`src/rtl/vga_timing_rx.sv`:
```
// Recovers pixel X/Y plus line/sync/frame measurements from a pixel-synchronous HS/VS/BLANK stream, with mode lock.
// Latency: 2 clocks from pins to every output; no backpressure, one pixel accepted every clock.
module vga_timing_rx #(
  parameter int H_TOTAL_EXP = 800,
  parameter int V_TOTAL_EXP = 525,
  parameter int LOCK_FRAMES = 2
) (
  input  logic        iCLK,
  input  logic        iRST_N,
  input  logic        iHS,
  input  logic        iVS,
  input  logic        iBLANK,
  output logic [10:0] oCurrent_X,
  output logic [10:0] oCurrent_Y,
  output logic        oActive,
  output logic [10:0] oH_Total,
  output logic [10:0] oH_Sync_Width,
  output logic [10:0] oV_Total,
  output logic        oFrame_Start,
  output logic        oLocked,
  output logic        oError
);

  localparam logic [10:0] CNT_MAX = 11'h7ff;
  localparam logic [11:0] H_EXP   = 12'(H_TOTAL_EXP);
  localparam logic [11:0] V_EXP   = 12'(V_TOTAL_EXP);
  localparam logic [4:0]  LOCK_N  = 5'(LOCK_FRAMES);

  typedef enum logic [1:0] {SEEK, MEASURE, LOCKED} state_t;

  logic        s_hs_q, s_vs_q, s_blank_q, p_hs_q, p_vs_q, p_blank_q;
  logic        s_hs_d, s_vs_d, s_blank_d, p_hs_d, p_vs_d, p_blank_d;
  logic [10:0] h_cnt_q, h_cnt_d, v_cnt_q, v_cnt_d;
  logic [10:0] x_q, x_d, a_line_q, a_line_d, cur_y_q, cur_y_d;
  logic [10:0] h_total_q, h_total_d, hs_width_q, hs_width_d, v_total_q, v_total_d;
  logic        h_valid_q, h_valid_d, line_bad_q, line_bad_d;
  logic        active_q, active_d, frame_start_q, frame_start_d;

  state_t      state_q;
  logic [3:0]  good_cnt_q;
  logic        error_q;

  logic        hs_fall, hs_rise, vs_fall, act_rise, act_fall;
  logic        hs_lost, line_mismatch, frame_ok;
  logic [10:0] h_inc;
  logic [11:0] line_len, v_meas;

  always_comb begin
    hs_fall  = p_hs_q & ~s_hs_q;
    hs_rise  = ~p_hs_q & s_hs_q;
    vs_fall  = p_vs_q & ~s_vs_q;
    act_rise = ~p_blank_q & s_blank_q;
    act_fall = p_blank_q & ~s_blank_q;
    h_inc    = (h_cnt_q == CNT_MAX) ? CNT_MAX : h_cnt_q + 11'd1;
    line_len = {1'b0, h_cnt_q} + 12'd1;
    // An HS edge landing on the VS edge still belongs to the frame that is ending.
    v_meas   = {1'b0, v_cnt_q} + {11'd0, hs_fall};
    hs_lost  = ~hs_fall & (h_cnt_q == CNT_MAX - 11'd1);
    line_mismatch = hs_fall & h_valid_q & (line_len != H_EXP);
    frame_ok = ~(line_bad_q | line_mismatch) & (v_meas == V_EXP);
  end

  always_comb begin
    s_hs_d    = iHS;
    s_vs_d    = iVS;
    s_blank_d = iBLANK;
    p_hs_d    = s_hs_q;
    p_vs_d    = s_vs_q;
    p_blank_d = s_blank_q;

    h_cnt_d   = hs_fall ? 11'd0 : h_inc;
    h_valid_d = h_valid_q;
    if (hs_lost)
      h_valid_d = 1'b0;
    else if (hs_fall)
      h_valid_d = 1'b1;
    h_total_d  = (hs_fall && h_valid_q) ? line_len[10:0] : h_total_q;
    // h_cnt restarts at 0 the clock after the fall, so the low width is one more than h_cnt at the rise.
    hs_width_d = hs_rise ? h_inc : hs_width_q;

    v_cnt_d = v_cnt_q;
    if (vs_fall)
      v_cnt_d = 11'd0;
    else if (hs_fall && v_cnt_q != CNT_MAX)
      v_cnt_d = v_cnt_q + 11'd1;
    v_total_d = v_total_q;
    if (vs_fall)
      v_total_d = v_meas[11] ? CNT_MAX : v_meas[10:0];

    line_bad_d = line_bad_q;
    if (vs_fall)
      line_bad_d = 1'b0;
    else if (line_mismatch)
      line_bad_d = 1'b1;

    x_d = 11'd0;
    if (act_rise)
      x_d = 11'd0;
    else if (s_blank_q && p_blank_q)
      x_d = x_q + 11'd1;

    a_line_d = a_line_q;
    if (vs_fall)
      a_line_d = 11'd0;
    else if (act_fall && a_line_q != CNT_MAX)
      a_line_d = a_line_q + 11'd1;

    cur_y_d       = s_blank_q ? a_line_q : 11'd0;
    active_d      = s_blank_q;
    frame_start_d = vs_fall;
  end

  always_ff @(posedge iCLK or negedge iRST_N) begin
    if (!iRST_N) begin
      s_hs_q        <= 1'b1;
      s_vs_q        <= 1'b1;
      s_blank_q     <= 1'b0;
      p_hs_q        <= 1'b1;
      p_vs_q        <= 1'b1;
      p_blank_q     <= 1'b0;
      h_cnt_q       <= 11'd0;
      v_cnt_q       <= 11'd0;
      x_q           <= 11'd0;
      a_line_q      <= 11'd0;
      cur_y_q       <= 11'd0;
      h_total_q     <= 11'd0;
      hs_width_q    <= 11'd0;
      v_total_q     <= 11'd0;
      h_valid_q     <= 1'b0;
      line_bad_q    <= 1'b0;
      active_q      <= 1'b0;
      frame_start_q <= 1'b0;
    end else begin
      s_hs_q        <= s_hs_d;
      s_vs_q        <= s_vs_d;
      s_blank_q     <= s_blank_d;
      p_hs_q        <= p_hs_d;
      p_vs_q        <= p_vs_d;
      p_blank_q     <= p_blank_d;
      h_cnt_q       <= h_cnt_d;
      v_cnt_q       <= v_cnt_d;
      x_q           <= x_d;
      a_line_q      <= a_line_d;
      cur_y_q       <= cur_y_d;
      h_total_q     <= h_total_d;
      hs_width_q    <= hs_width_d;
      v_total_q     <= v_total_d;
      h_valid_q     <= h_valid_d;
      line_bad_q    <= line_bad_d;
      active_q      <= active_d;
      frame_start_q <= frame_start_d;
    end
  end

  // Lock tracking; losing HS overrides everything and restarts the search.
  always_ff @(posedge iCLK or negedge iRST_N) begin
    if (!iRST_N) begin
      state_q    <= SEEK;
      good_cnt_q <= 4'd0;
      error_q    <= 1'b0;
    end else begin
      error_q <= 1'b0;
      if (hs_lost) begin
        state_q    <= SEEK;
        good_cnt_q <= 4'd0;
        error_q    <= 1'b1;
      end else begin
        case (state_q)
          SEEK: begin
            if (vs_fall) begin
              state_q    <= MEASURE;
              good_cnt_q <= 4'd0;
            end
          end
          MEASURE: begin
            if (vs_fall) begin
              if (frame_ok) begin
                good_cnt_q <= good_cnt_q + 4'd1;
                if ({1'b0, good_cnt_q} + 5'd1 == LOCK_N)
                  state_q <= LOCKED;
              end else begin
                good_cnt_q <= 4'd0;
                error_q    <= 1'b1;
              end
            end
          end
          LOCKED: begin
            if (line_mismatch || (vs_fall && v_meas != V_EXP)) begin
              state_q    <= MEASURE;
              good_cnt_q <= 4'd0;
              error_q    <= 1'b1;
            end
          end
          default: state_q <= SEEK;
        endcase
      end
    end
  end

  assign oCurrent_X    = x_q;
  assign oCurrent_Y    = cur_y_q;
  assign oActive       = active_q;
  assign oH_Total      = h_total_q;
  assign oH_Sync_Width = hs_width_q;
  assign oV_Total      = v_total_q;
  assign oFrame_Start  = frame_start_q;
  assign oLocked       = (state_q == LOCKED);
  assign oError        = error_q;

endmodule

```
`config.mk`:
```
export PLATFORM = ihp-sg13g2
export DESIGN_NAME = vga_timing_rx
export DESIGN_NICKNAME = d
export VERILOG_FILES = /design/src/rtl/vga_timing_rx.sv
export SDC_FILE = /design/constraint.sdc
export NUM_CORES = 1
export LEC_CHECK = 0
export ABC_AREA = 1
export ABC_CLOCK_PERIOD_IN_PS = 3900
export BUFFER_PORTS_ARGS = -buffer_cell sg13g2_buf_2
export CORE_MARGIN = 25
export CORE_UTILIZATION = 55
export CTS_BUF_LIST = sg13g2_buf_4
export CTS_CLUSTER_DIAMETER = 200
export DETAILED_ROUTE_END_ITERATION = 10
export GPL_TIMING_DRIVEN = 0
export PLACE_DENSITY = 0.88
export SKIP_CTS_REPAIR_TIMING = 1
export SLEW_MARGIN = 25
export SYNTH_ARGS = -nofsm -noshare
export SYNTH_HDL_FRONTEND = slang
export SYNTH_SLANG_ARGS = --single-unit
```
`constraint.sdc`:
```
create_clock -name iCLK -period 3.9 [get_ports iCLK]
set_input_delay 0.78 -clock iCLK [delete_from_list [all_inputs] [get_ports iCLK]]
set_output_delay 0.78 -clock iCLK [all_outputs]
set_load 0.05 [all_outputs]
```
==> results of run 1 <==
## stage by stage
| stage | setup WS, ns | hold WS, ns | std cells |
|---|---|---|---|
| after floorplan | 2.371 | 0.1932 | 509 |
| after global placement | 1.653 | 0.1993 | 572 |
| after detailed placement | 2.029 | 0.2024 | 602 |
| after CTS | 2.017 | 0.2165 | 627 |
| after global routing | 1.803 | 0.2258 | 627 |
| final | 1.996 | 0.2125 | 627 |
## worst reg2reg max path: cells and delay by family, from the launching register on
family | cells | stage delay (ns)
simple gates | 11 | 1.11
compound gates | 1 | 0.11
buf+inv | 4 | 0.34
flops | 1 | 0.23
## where the power goes
group          internal [mW]  total (mW)  switching [mW]
logic                 0.0969       0.315           0.218
clock network          0.166       0.386           0.220
registers               1.55        1.59          0.0385
total                   1.81        2.29           0.477
## flip-flops by register name, indices dropped and copies added (netlist names), 2 cells and up
signal,count
a_line_q,11
h_cnt_q,11
oCurrent_X,11
oCurrent_Y,11
oH_Sync_Width,11
oH_Total,11
oV_Total,11
v_cnt_q,11
good_cnt_q,4
state_q,2
## cells in the final DEF (no fill, tap or decap), drive strengths merged
| master | instances |
|---|---|
| a21o | 2 |
| a21oi | 35 |
| a221oi | 2 |
| a22oi | 8 |
| and2 | 1 |
| and3 | 4 |
| buf | 124 |
| dfrbpq | 104 |
| inv | 84 |
| mux2 | 8 |
| nand2 | 88 |
| nand2b | 10 |
| nand3 | 26 |
| nand3b | 1 |
| nand4 | 4 |
| nor2 | 71 |
| nor2b | 13 |
| nor3 | 22 |
| nor4 | 2 |
| o21ai | 9 |
| xnor2 | 7 |
| xor2 | 2 |
## final cells by class
| cell class | count | area share |
|---|---|---|
| buffer | 14 | 0.01425 |
| clock buffer | 17 | 0.02584 |
| clock inverter | 8 | 0.004560 |
| inverter | 76 | 0.04560 |
| multi-input combinational | 315 | 0.2936 |
| sequential | 104 | 0.5335 |
| timing repair buffer | 93 | 0.08265 |
## cells by family after synthesis
kind of cell | after synthesis | share of synthesized area
and+or+nand+nor | 242 | 0.2346
muxes | 8 | 0.01714
DFF | 104 | 0.6016
buffers and inverters | 90 | 0.06748
xor gates and xnor gates | 9 | 0.01542
AOI/OAI and AO/OA | 56 | 0.06381
## metal layers
layer   part of all wire  up-vias
Metal5                 0        -
Metal3              0.41      104
Metal4             0.035        0
Metal1                 -     1934
Metal2              0.55     1630
## worst max-delay path by stage
stage	startpoint	to	slack, ns	cells past startpoint
finish	p_hs_q	good_cnt_q[1]	2.00	16
global route	p_hs_d	good_cnt_q[2]	1.80	15
CTS	p_hs_q	good_cnt_q[1]	2.02	16
detailed placement	p_hs_q	good_cnt_q[1]	2.03	16
global placement	iRST_N	oV_Total[9]	1.65	1
floorplan	oCurrent_X[0]	oCurrent_X[10]	2.37	20
==> summary.md, run 1 <==
| Metric | Value |
|---|---|
| Status | `finished with violations` |
| Failing checks | `max-fanout violations` |
| GR peak layer | `Metal2` |
| DR iter-0 viols | `between 150 and 200` |
| Die area | `between 30000 and 40000 sq um` |
| Syn avg cell area | `about 17 sq um` |
| GP Congestion | `~0.53` |
| Max-fanout violation count | `1` |
| Drt wl/cell | `23.93 microns` |
| Startpoint types | `flop` |
| Metal4 Wirelength | `528 microns` |
| Register area share after synthesis | `0.6016` |
| WP data arrival | `between 2 and 2.5 ns` |
| Boundary Pins | `between 60 and 70` |
| Setup Skew | `~0.0055 ns` |
| Metal4 GRT Util | `0.0004350` |
| Cell Chain, Critical Path | `inv_8 -> nand2_2 -> buf_1 -> inv_4 -> nand3_1 -> nor2_2 -> nand2_1 -> nand2_1 -> nand2_1 -> nor2_2 -> nand2_2 -> inv_2 -> nand3_1 -> a21oi_1 -> nand3_1 -> nand2_1` |
| Global-route wire length before repair | `about 24000 microns` |
| Yosys cell types | `31` |
| Setup CP Type | `flop to flop` |
| ANT cells | `0` |
| IO buf count | `63` |
| CP endpoint kind | `flop` |
| Most common cell in the synthesized netlist | `dfrbpq_1` |
| Util after Layout | `0.6400` |
| H-tree depth | `4` |
| Share of cells above drive strength 1 | `0.1627` |
| CP max FO | `8` |
| CORE AREA | `between 10000 and 15000 sq um` |
| Drt via density | `a little under 6` |
| Die Y | `approximately 170 microns` |
| Initial Utilization | `0.5676` |
| Worst r2r src | `p_hs_q` |
| Placed cell area | `9259 sq um` |
| Setup Total Neg Slack | `0 ns` |
| HP Start | `p_vs_d` |
| TritonRoute pass-1 iters | `4` |
| Routed wl Metal3 | `just over 6000 microns` |
| Pwr Total | `2.287 mW` |
| Max_cap viols | `0` |
| Final setup viols | `0` |
| F_max | `roughly 530 MHz` |
| CTS tree | `done` |
| Tmin final | `1.904 ns` |
| Area contributors post-synth | `dfrbpq_1 (60%), nand2_1 (6.8%), nor2_1 (5.8%)` |
| LEAKAGE | `between 300 and 400 nW` |
| Mapped Nets | `514` |
| Worst R2R End | `good_cnt_q[1]` |
| R2R depth | `16` |
| Synth area leader | `dfrbpq_1` |
| PwrDens | `roughly 240 nW/um^2` |
| Ys Warns | `1` |
| Register area | `between 5000 and 6000 sq um` |
| Row count | `32` |
| Synth cell count leaders | `dfrbpq_1 (104), nand2_1 (79), inv_1 (72)` |
| Finished layout cell area | `about 9500 sq um` |
| Final worst path period share | `0.4882` |
| Data required time of the worst path | `around 4.1 ns` |
| WL final | `around 15000 microns` |
| Bufs and invs on worst path | `4` |
| Vias in the first global route | `between 3000 and 4000` |
| CTS buffer count | `17` |
| Clk Latency, worst-skew pair | `~0.29 ns` |
| Area fraction of the dominant cell type after synthesis | `0.6016` |
| Worst Hold Class | `flop to flop` |
| Post-route ant nets | `0` |
| Peak per-stage delay on the critical path | `roughly 0.23 ns` |
| Worst-path cell with the longest stage delay | `dfrbpq_1` |
| Worst vdd ir | `between 3 and 4 mV` |
| Tapcell count | `0` |
| RSZ-0062 raised after global routing | `no` |
| Top_reg_cell synth | `dfrbpq_1` |
| Footprint of the multi-input gates | `2803 sq um` |
| Worst Hold Depth | `0` |
| Area added between synthesis and finish | `12.75%` |
| Drt drc | `0` |
| Final Hold Vio Count | `0` |
| GRT overflow | `0` |
| R2R setup slack | `2.00 ns` |
| Initial antenna violation count | `0` |
| Clk buf depth | `2` |
| Cell area after synthesis | `~8500 sq um` |
| Seq cells post-synth | `roughly 100` |
| Nets | `~630` |
| Post-Syn Instances | `509` |
| Metal3 Use GR | `0.09973` |
| Metal2 wire length | `just over 8000 microns` |
| Crit-path leading delay family | `simple AND/OR/NAND/NOR gates` |
| Slew Viols, Final | `0` |
| Post-DP HPWL | `between 10000 and 15000 microns` |
| Clock Pin Slew Worst Setup and Hold Paths | `approximately 0.050 ns` |
| Largest net degree at the start of global routing | `17` |
| Worst slew pin tran | `approximately 0.26 ns` |
| Worst slew margin | `0.8963` |
| Global-route Metal2 utilization | `0.1786` |
| DIE WIDTH | `174.1 microns` |
| Most frequent CP cell | `nand2_1` |
| CTS sink cnt | `between 100 and 150` |
| Hold Path End | `p_vs_q` |
| Total GRT Usage | `0.06749` |
| Vias | `about 3700` |
| CTS root buf | `buf_4` |
| Filler cells | `733` |
No activity file was read; power rests on OpenSTA's default activity.
==> run 2, diff against run 1 <==
Settings changed: ABC_CLOCK_PERIOD_IN_PS 3900 to 1800.
Clock period 3.9 ns to 1.8 ns, I/O delays scaled along.
==> summary.md, run 2 (synthesis results as in run 1) <==
| Metric | Value |
|---|---|
| ANT cells | `0 (unchanged)` |
| Final worst path period share | `0.9675 (was 0.4882)` |
| Pwr Total | `4.988 mW (was 2.287 mW)` |
| Worst slew margin | `0.8965 (was 0.8963)` |
| F_max | `574.2 MHz (was 525.2 MHz)` |
| Status | `finished with violations (unchanged)` |
| CTS buffer count | `17 (unchanged)` |
| Post-DP HPWL | `11680 microns (unchanged)` |
| Total GRT Usage | `0.06749 (unchanged)` |
| Max_cap viols | `0 (unchanged)` |
| Tapcell count | `0 (unchanged)` |
| Data required time of the worst path | `1.97 ns (was 4.07 ns)` |
| Final Hold Vio Count | `0 (unchanged)` |
| Failing checks | `max-fanout violations (unchanged)` |
| GP Congestion | `0.5337 (unchanged)` |
| Slew Viols, Final | `0 (unchanged)` |
| WL final | `15460 microns (was 15000 microns)` |
| Max-fanout violation count | `1 (unchanged)` |
| CP max FO | `8 (unchanged)` |
| Vias in the first global route | `3649 (unchanged)` |
| RSZ-0062 raised after global routing | `yes (was no)` |
| CTS sink cnt | `104 (unchanged)` |
| Drt wl/cell | `24.01 microns (was 23.93 microns)` |
| Startpoint types | `flop (unchanged)` |
| Clk buf depth | `2 (unchanged)` |
| DIE WIDTH | `174.1 microns (unchanged)` |
| CORE AREA | `14920 sq um (unchanged)` |
| LEAKAGE | `379.4 nW (was 386.7 nW)` |
| Post-route ant nets | `0 (unchanged)` |
| IO buf count | `63 (unchanged)` |
| Row count | `32 (unchanged)` |
| Setup CP Type | `flop to flop (unchanged)` |
| Largest net degree at the start of global routing | `17 (unchanged)` |
| Worst Hold Class | `primary input to flop (was flop to flop)` |
| Clock Pin Slew Worst Setup and Hold Paths | `0.05 ns (about the same)` |
| Commonest non-fill, non-tap cell in the layout | `dfrbpq_1 (unchanged)` |
| Vias | `3816 (was 3668)` |
| Worst slew pin tran | `0.2595 ns (was 0.2601 ns)` |
| WP data arrival | `1.92 ns (was 2.08 ns)` |
| Most frequent cells in the layout | `dfrbpq_1 (100), inv_1 (80), nand2_1 (71), nor2_1 (68), buf_2 (67) (was dfrbpq_1 (104), inv_1 (80), nand2_1 (79), nor2_1 (68), buf_2 (65))` |
| DR iter-0 viols | `272 (was 188)` |
| PwrDens | `512.0 nW/um^2 (was 239.5 nW/um^2)` |
| Metal4 Wirelength | `679 microns (was 528 microns)` |
| H-tree depth | `4 (unchanged)` |
| Area added between synthesis and finish | `15.02% (was 12.75%)` |
| Final setup viols | `0 (unchanged)` |
| Share of cells above drive strength 1 | `0.1832 (was 0.1627)` |
| Metal2 wire length | `8399 microns (was 8253 microns)` |
| Drt via density | `5.925 (was 5.850)` |
| Filler cells | `711 (was 733)` |
| Routed wl Metal3 | `6325 microns (was 6220 microns)` |
| CP endpoint kind | `flop (unchanged)` |
| Nets | `643 (was 626)` |
| CTS tree | `done (unchanged)` |
| Initial Utilization | `0.5676 (unchanged)` |
| Clk Latency, worst-skew pair | `0.29 ns (about the same)` |
| CTS root buf | `buf_4 (unchanged)` |
| Drt drc | `0 (unchanged)` |
| Die area | `30310 sq um (unchanged)` |
| Tmin final | `1.741 ns (was 1.904 ns)` |
| Global-route wire length before repair | `23800 microns (unchanged)` |
| Boundary Pins | `64 (unchanged)` |
| GRT overflow | `0 (unchanged)` |
| Die Y | `174.1 microns (unchanged)` |
| Initial antenna violation count | `0 (unchanged)` |
| Hold WS | `0.1583 ns (was 0.2125 ns)` |
| Worst vdd ir | `8.683 mV (was 3.853 mV)` |
| Top layer in use | `Metal5 (was Metal4)` |
| TritonRoute pass-1 iters | `5 (was 4)` |
| Setup Skew | `0.004925 ns (was 0.005535 ns)` |
run 2: changes by cell type in the layout (fill, tap and decap cells not counted), moves of 2 or more:
cell,change
nand2_2,+8
buf_1,+14
nand2_1,-8
dfrbpq_1,-4
dfrbpq_2,+4
buf_2,+2
run 2: area by class of cell:
class | instances | area, sq um | share of cell area
multi-input combinational | 315 | 2838 | 0.2913
clock inverter | 8 | 43.55 | 0.004470
timing repair buffer | 110 | 932.6 | 0.09573
sequential | 104 | 5102 | 0.5237
buffer | 14 | 136.1 | 0.01397
clock buffer | 17 | 246.8 | 0.02533
inverter | 76 | 442.7 | 0.04545
run 2: layer usage:
metal   vias up  GRT usage
Metal3      115    0.09973
Metal1     1963          -
Metal2     1730     0.1786
Metal4        8  0.0004350
Metal5        -          0
run 2: per-stage QoR:
stage	std cells	cell area [sq um]	setup TNS (ns)	utilization	worst slack (ns)
detailed placement	602	9259	-0.3147	0.6205	-0.07113
global route	644	9742	-0.1441	0.6528	-0.05139
floorplan	509	8470	0	-	0.2708
CTS	627	9549	-0.4035	0.6400	-0.08266
global placement	572	9041	-0.9869	0.6059	-0.02716
finish	644	9742	0	0.6528	0.05858
run 2: critical path: stages (launching register included):
cell	delay, ns
dfrbpq_2	0.21
inv_8	0.03
nand2_2	0.06
buf_8	0.09
inv_8	0.03
nand3_1	0.15
buf_2	0.13
xnor2_1	0.11
nor2_1	0.07
nand2_1	0.08
nor2_2	0.08
nand2_2	0.08
nand2_2	0.04
nand3_1	0.08
nand2_2	0.05
nand2_2	0.12
nand2_2	0.11
nand2_2	0.06
nand2_2	0.03
run 2: path summary, 6_finish.rpt:
kind                              from       endpoint  slack, ns  depth (start not counted)
max in group asynchronous       iRST_N  oCurrent_Y[0]       0.84                          4
worst max register to register  p_hs_q  good_cnt_q[2]       0.06                         18
worst min register to register  p_vs_d         p_vs_q       0.21                          0
worst max-delay path            p_hs_q  good_cnt_q[2]       0.06                         18
min in group asynchronous       iRST_N  oCurrent_Y[5]       0.41                          2
worst min-delay path            iBLANK       active_d       0.16                          1
run 2: power by group:
part,internal [mW],switching (mW)
Combinational,0.224,0.489
Sequential,3.36,0.0842
Clock,0.359,0.476
Total,3.94,1.05
==> run 3, diff against run 2 <==
Settings changed: BUFFER_PORTS_ARGS -buffer_cell sg13g2_buf_2 to default, CELL_PAD_IN_SITES_DETAIL_PLACEMENT from default to 2, CELL_PAD_IN_SITES_GLOBAL_PLACEMENT from default to 2, CORE_UTILIZATION 55 to 42, DONT_BUFFER_PORTS from default to 1, PLACE_DENSITY 0.88 to 0.92.
==> summary.md, run 3 (synthesis results as in run 1) <==
| Metric | Value |
|---|---|
| Status | `finished with violations (unchanged)` |
| Failing checks | `max-fanout violations (unchanged)` |
| Placed cell area | `8557 sq um (was 9259 sq um)` |
| F_max | `558.3 MHz (was 574.2 MHz)` |
| Fin cells | `572 (was 644)` |
| Row count | `37 (was 32)` |
| Register area | `5106 sq um (was 5102 sq um)` |
| Tapcell count | `0 (unchanged)` |
| WP data arrival | `1.98 ns (was 1.92 ns)` |
| LEAKAGE | `689.0 nW (was 379.4 nW)` |
| RSZ-0062 raised after global routing | `yes (unchanged)` |
| Crit-path leading delay family | `simple AND/OR/NAND/NOR gates (unchanged)` |
| Worst Hold Class | `primary input to flop (unchanged)` |
| Largest net degree at the start of global routing | `105 (was 17)` |
| Peak per-stage delay on the critical path | `0.22 ns (was 0.21 ns)` |
| GP Congestion | `0.5293 (was 0.5337)` |
| TritonRoute pass-1 iters | `4 (was 5)` |
| Setup Skew | `0.008812 ns (was 0.004925 ns)` |
| Final Hold Vio Count | `0 (unchanged)` |
| Commonest non-fill, non-tap cell in the layout | `dfrbpq_1 (unchanged)` |
| PwrDens | `539.3 nW/um^2 (was 512.0 nW/um^2)` |
| Post-DP HPWL | `12870 microns (was 11680 microns)` |
| GRT overflow | `0 (unchanged)` |
| Final setup viols | `0 (unchanged)` |
| Worst slew margin | `0.7796 (was 0.8965)` |
| Placed Cells | `521 (was 602)` |
| Footprint of the multi-input gates | `2854 sq um (was 2838 sq um)` |
| Boundary Pins | `64 (unchanged)` |
| Post-route ant nets | `0 (unchanged)` |
| DIE WIDTH | `192.0 microns (was 174.1 microns)` |
| Initial Utilization | `0.4291 (was 0.5676)` |
| Most frequent CP cell | `nand2_2 (unchanged)` |
| Global-route wire length before repair | `26540 microns (was 23800 microns)` |
| CTS tree | `done (unchanged)` |
| Clock Pin Slew Worst Setup and Hold Paths | `0.06 ns (was 0.05 ns)` |
| CTS sink cnt | `104 (unchanged)` |
| CTS root buf | `buf_4 (unchanged)` |
| Worst slew pin tran | `0.5527 ns (was 0.2595 ns)` |
| Filler cells | `1256 (was 711)` |
| H-tree depth | `4 (unchanged)` |
| Bufs and invs on worst path | `2 (was 4)` |
| ANT cells | `0 (unchanged)` |
| Setup Total Neg Slack | `0 ns (unchanged)` |
| IO buf count | `0 (was 63)` |
| Max-fanout violation count | `1 (unchanged)` |
| Drt via density | `6.248 (was 5.925)` |
| CP max FO | `7 (was 8)` |
| Cell Chain, Critical Path | `nand2_2 -> nor2_2 -> nand3_1 -> buf_4 -> nor2_2 -> nand2_2 -> xnor2_1 -> nor2_2 -> nand2_2 -> nand2_2 -> nand3_1 -> nand2_2 -> nand2_2 -> buf_8 -> nand3_1 -> nand2_1 (was inv_8 -> nand2_2 -> buf_8 -> inv_8 -> nand3_1 -> buf_2 -> xnor2_1 -> nor2_1 -> nand2_1 -> nor2_2 -> nand2_2 -> nand2_2 -> nand3_1 -> nand2_2 -> nand2_2 -> nand2_2 -> nand2_2 -> nand2_2)` |
| Initial antenna violation count | `0 (unchanged)` |
| DR iter-0 viols | `144 (was 272)` |
| Share of cells above drive strength 1 | `0.1224 (was 0.1832)` |
| Final worst path period share | `0.9950 (was 0.9675)` |
| Finished layout cell area | `9172 sq um (was 9742 sq um)` |
| Drt wl/cell | `31.10 microns (was 24.01 microns)` |
| Die area | `36870 sq um (was 30310 sq um)` |
| Data required time of the worst path | `1.99 ns (was 1.97 ns)` |
| CTS buffer count | `17 (unchanged)` |
| Clk buf depth | `2 (unchanged)` |
| Max_cap viols | `0 (unchanged)` |
| Nets | `571 (was 643)` |
| Setup CP Type | `flop to flop (unchanged)` |
| CP endpoint kind | `flop (unchanged)` |
| Slew Viols, Final | `0 (unchanged)` |
| WL final | `17790 microns (was 15460 microns)` |
| Vias in the first global route | `3769 (was 3649)` |
| Most frequent cells in the layout | `dfrbpq_1 (98), inv_1 (73), nand2_1 (70), nor2_1 (66), buf_1 (42) (was dfrbpq_1 (100), inv_1 (80), nand2_1 (71), nor2_1 (68), buf_2 (67))` |
| Tmin final | `1.791 ns (was 1.741 ns)` |
| Drt drc | `0 (unchanged)` |
| Area added between synthesis and finish | `8.290% (was 15.02%)` |
| Startpoint types | `flop (unchanged)` |
| Total GRT Usage | `0.06439 (was 0.06749)` |
| Vias | `3574 (was 3816)` |
| CORE AREA | `19740 sq um (was 14920 sq um)` |
| Die Y | `192.0 microns (was 174.1 microns)` |
| Worst-path cell with the longest stage delay | `dfrbpq_2 (unchanged)` |
| Worst vdd ir | `4.674 mV (was 8.683 mV)` |
| Clk Latency, worst-skew pair | `0.31 ns (was 0.29 ns)` |
==> run 3: metrics by stage <==
stage               setup WS (ns)    util  total power [mW]  hold slack (ns)
global placement         -0.02348  0.4291             4.030           0.2003
floorplan                  0.2708       -             3.931           0.1932
finish                   0.008963  0.4647             4.946          0.08271
detailed placement        -0.2085  0.4335             4.074           0.2003
CTS                       -0.2486  0.4482             4.921          0.06696
global route             -0.09810  0.4647             5.106          0.03501
==> run 3: worst register-to-register path: stages (launching register included) <==
cell	delay [ns]
dfrbpq_2	0.22
nand2_2	0.10
nor2_2	0.11
nand3_1	0.10
buf_4	0.11
nor2_2	0.10
nand2_2	0.09
xnor2_1	0.14
nor2_2	0.07
nand2_2	0.09
nand2_2	0.05
nand3_1	0.10
nand2_2	0.06
nand2_2	0.13
buf_8	0.12
nand3_1	0.04
nand2_1	0.05
==> run 3: routing by layer <==
metal / vias up / wire length (microns) / track usage
Metal1: 1818 / - / -
Metal2: 1715 / 10530 / 0.1775
Metal3: 41 / 7063 / 0.09007
Metal4: 0 / 195 / 0
Metal5: - / 0 / 0
==> run 3: power breakdown <==
group / switching, mW / internal (mW) / total [mW]
Sequential: 0.316 / 3.36 / 3.67
Clock: 0.511 / 0.359 / 0.871
Combinational: 0.239 / 0.163 / 0.402
Total: 1.07 / 3.88 / 4.95
==> run 3: final timing paths <==
path | cells after the start | slack, ns | startpoint | end
setup reg to reg | 16 | 0.009 | v_cnt_q[0] | good_cnt_q[0]
setup / recovery | 16 | 0.009 | v_cnt_q[0] | good_cnt_q[0]
min in group asynchronous | 0 | 0.16 | iRST_N | oCurrent_X[2]
max in group asynchronous | 0 | 1.58 | iRST_N | v_cnt_q[6]
hold / removal | 0 | 0.08 | iBLANK | active_d
hold reg to reg | 0 | 0.22 | p_vs_d | p_vs_q
==> run 3: area by class of cell <==
class / count / share of cell area
sequential: 104 / 0.5567
multi-input combinational: 315 / 0.3112
inverter: 76 / 0.04965
timing repair buffer: 38 / 0.03600
clock buffer: 17 / 0.02690
buffer: 14 / 0.01484
clock inverter: 8 / 0.004748
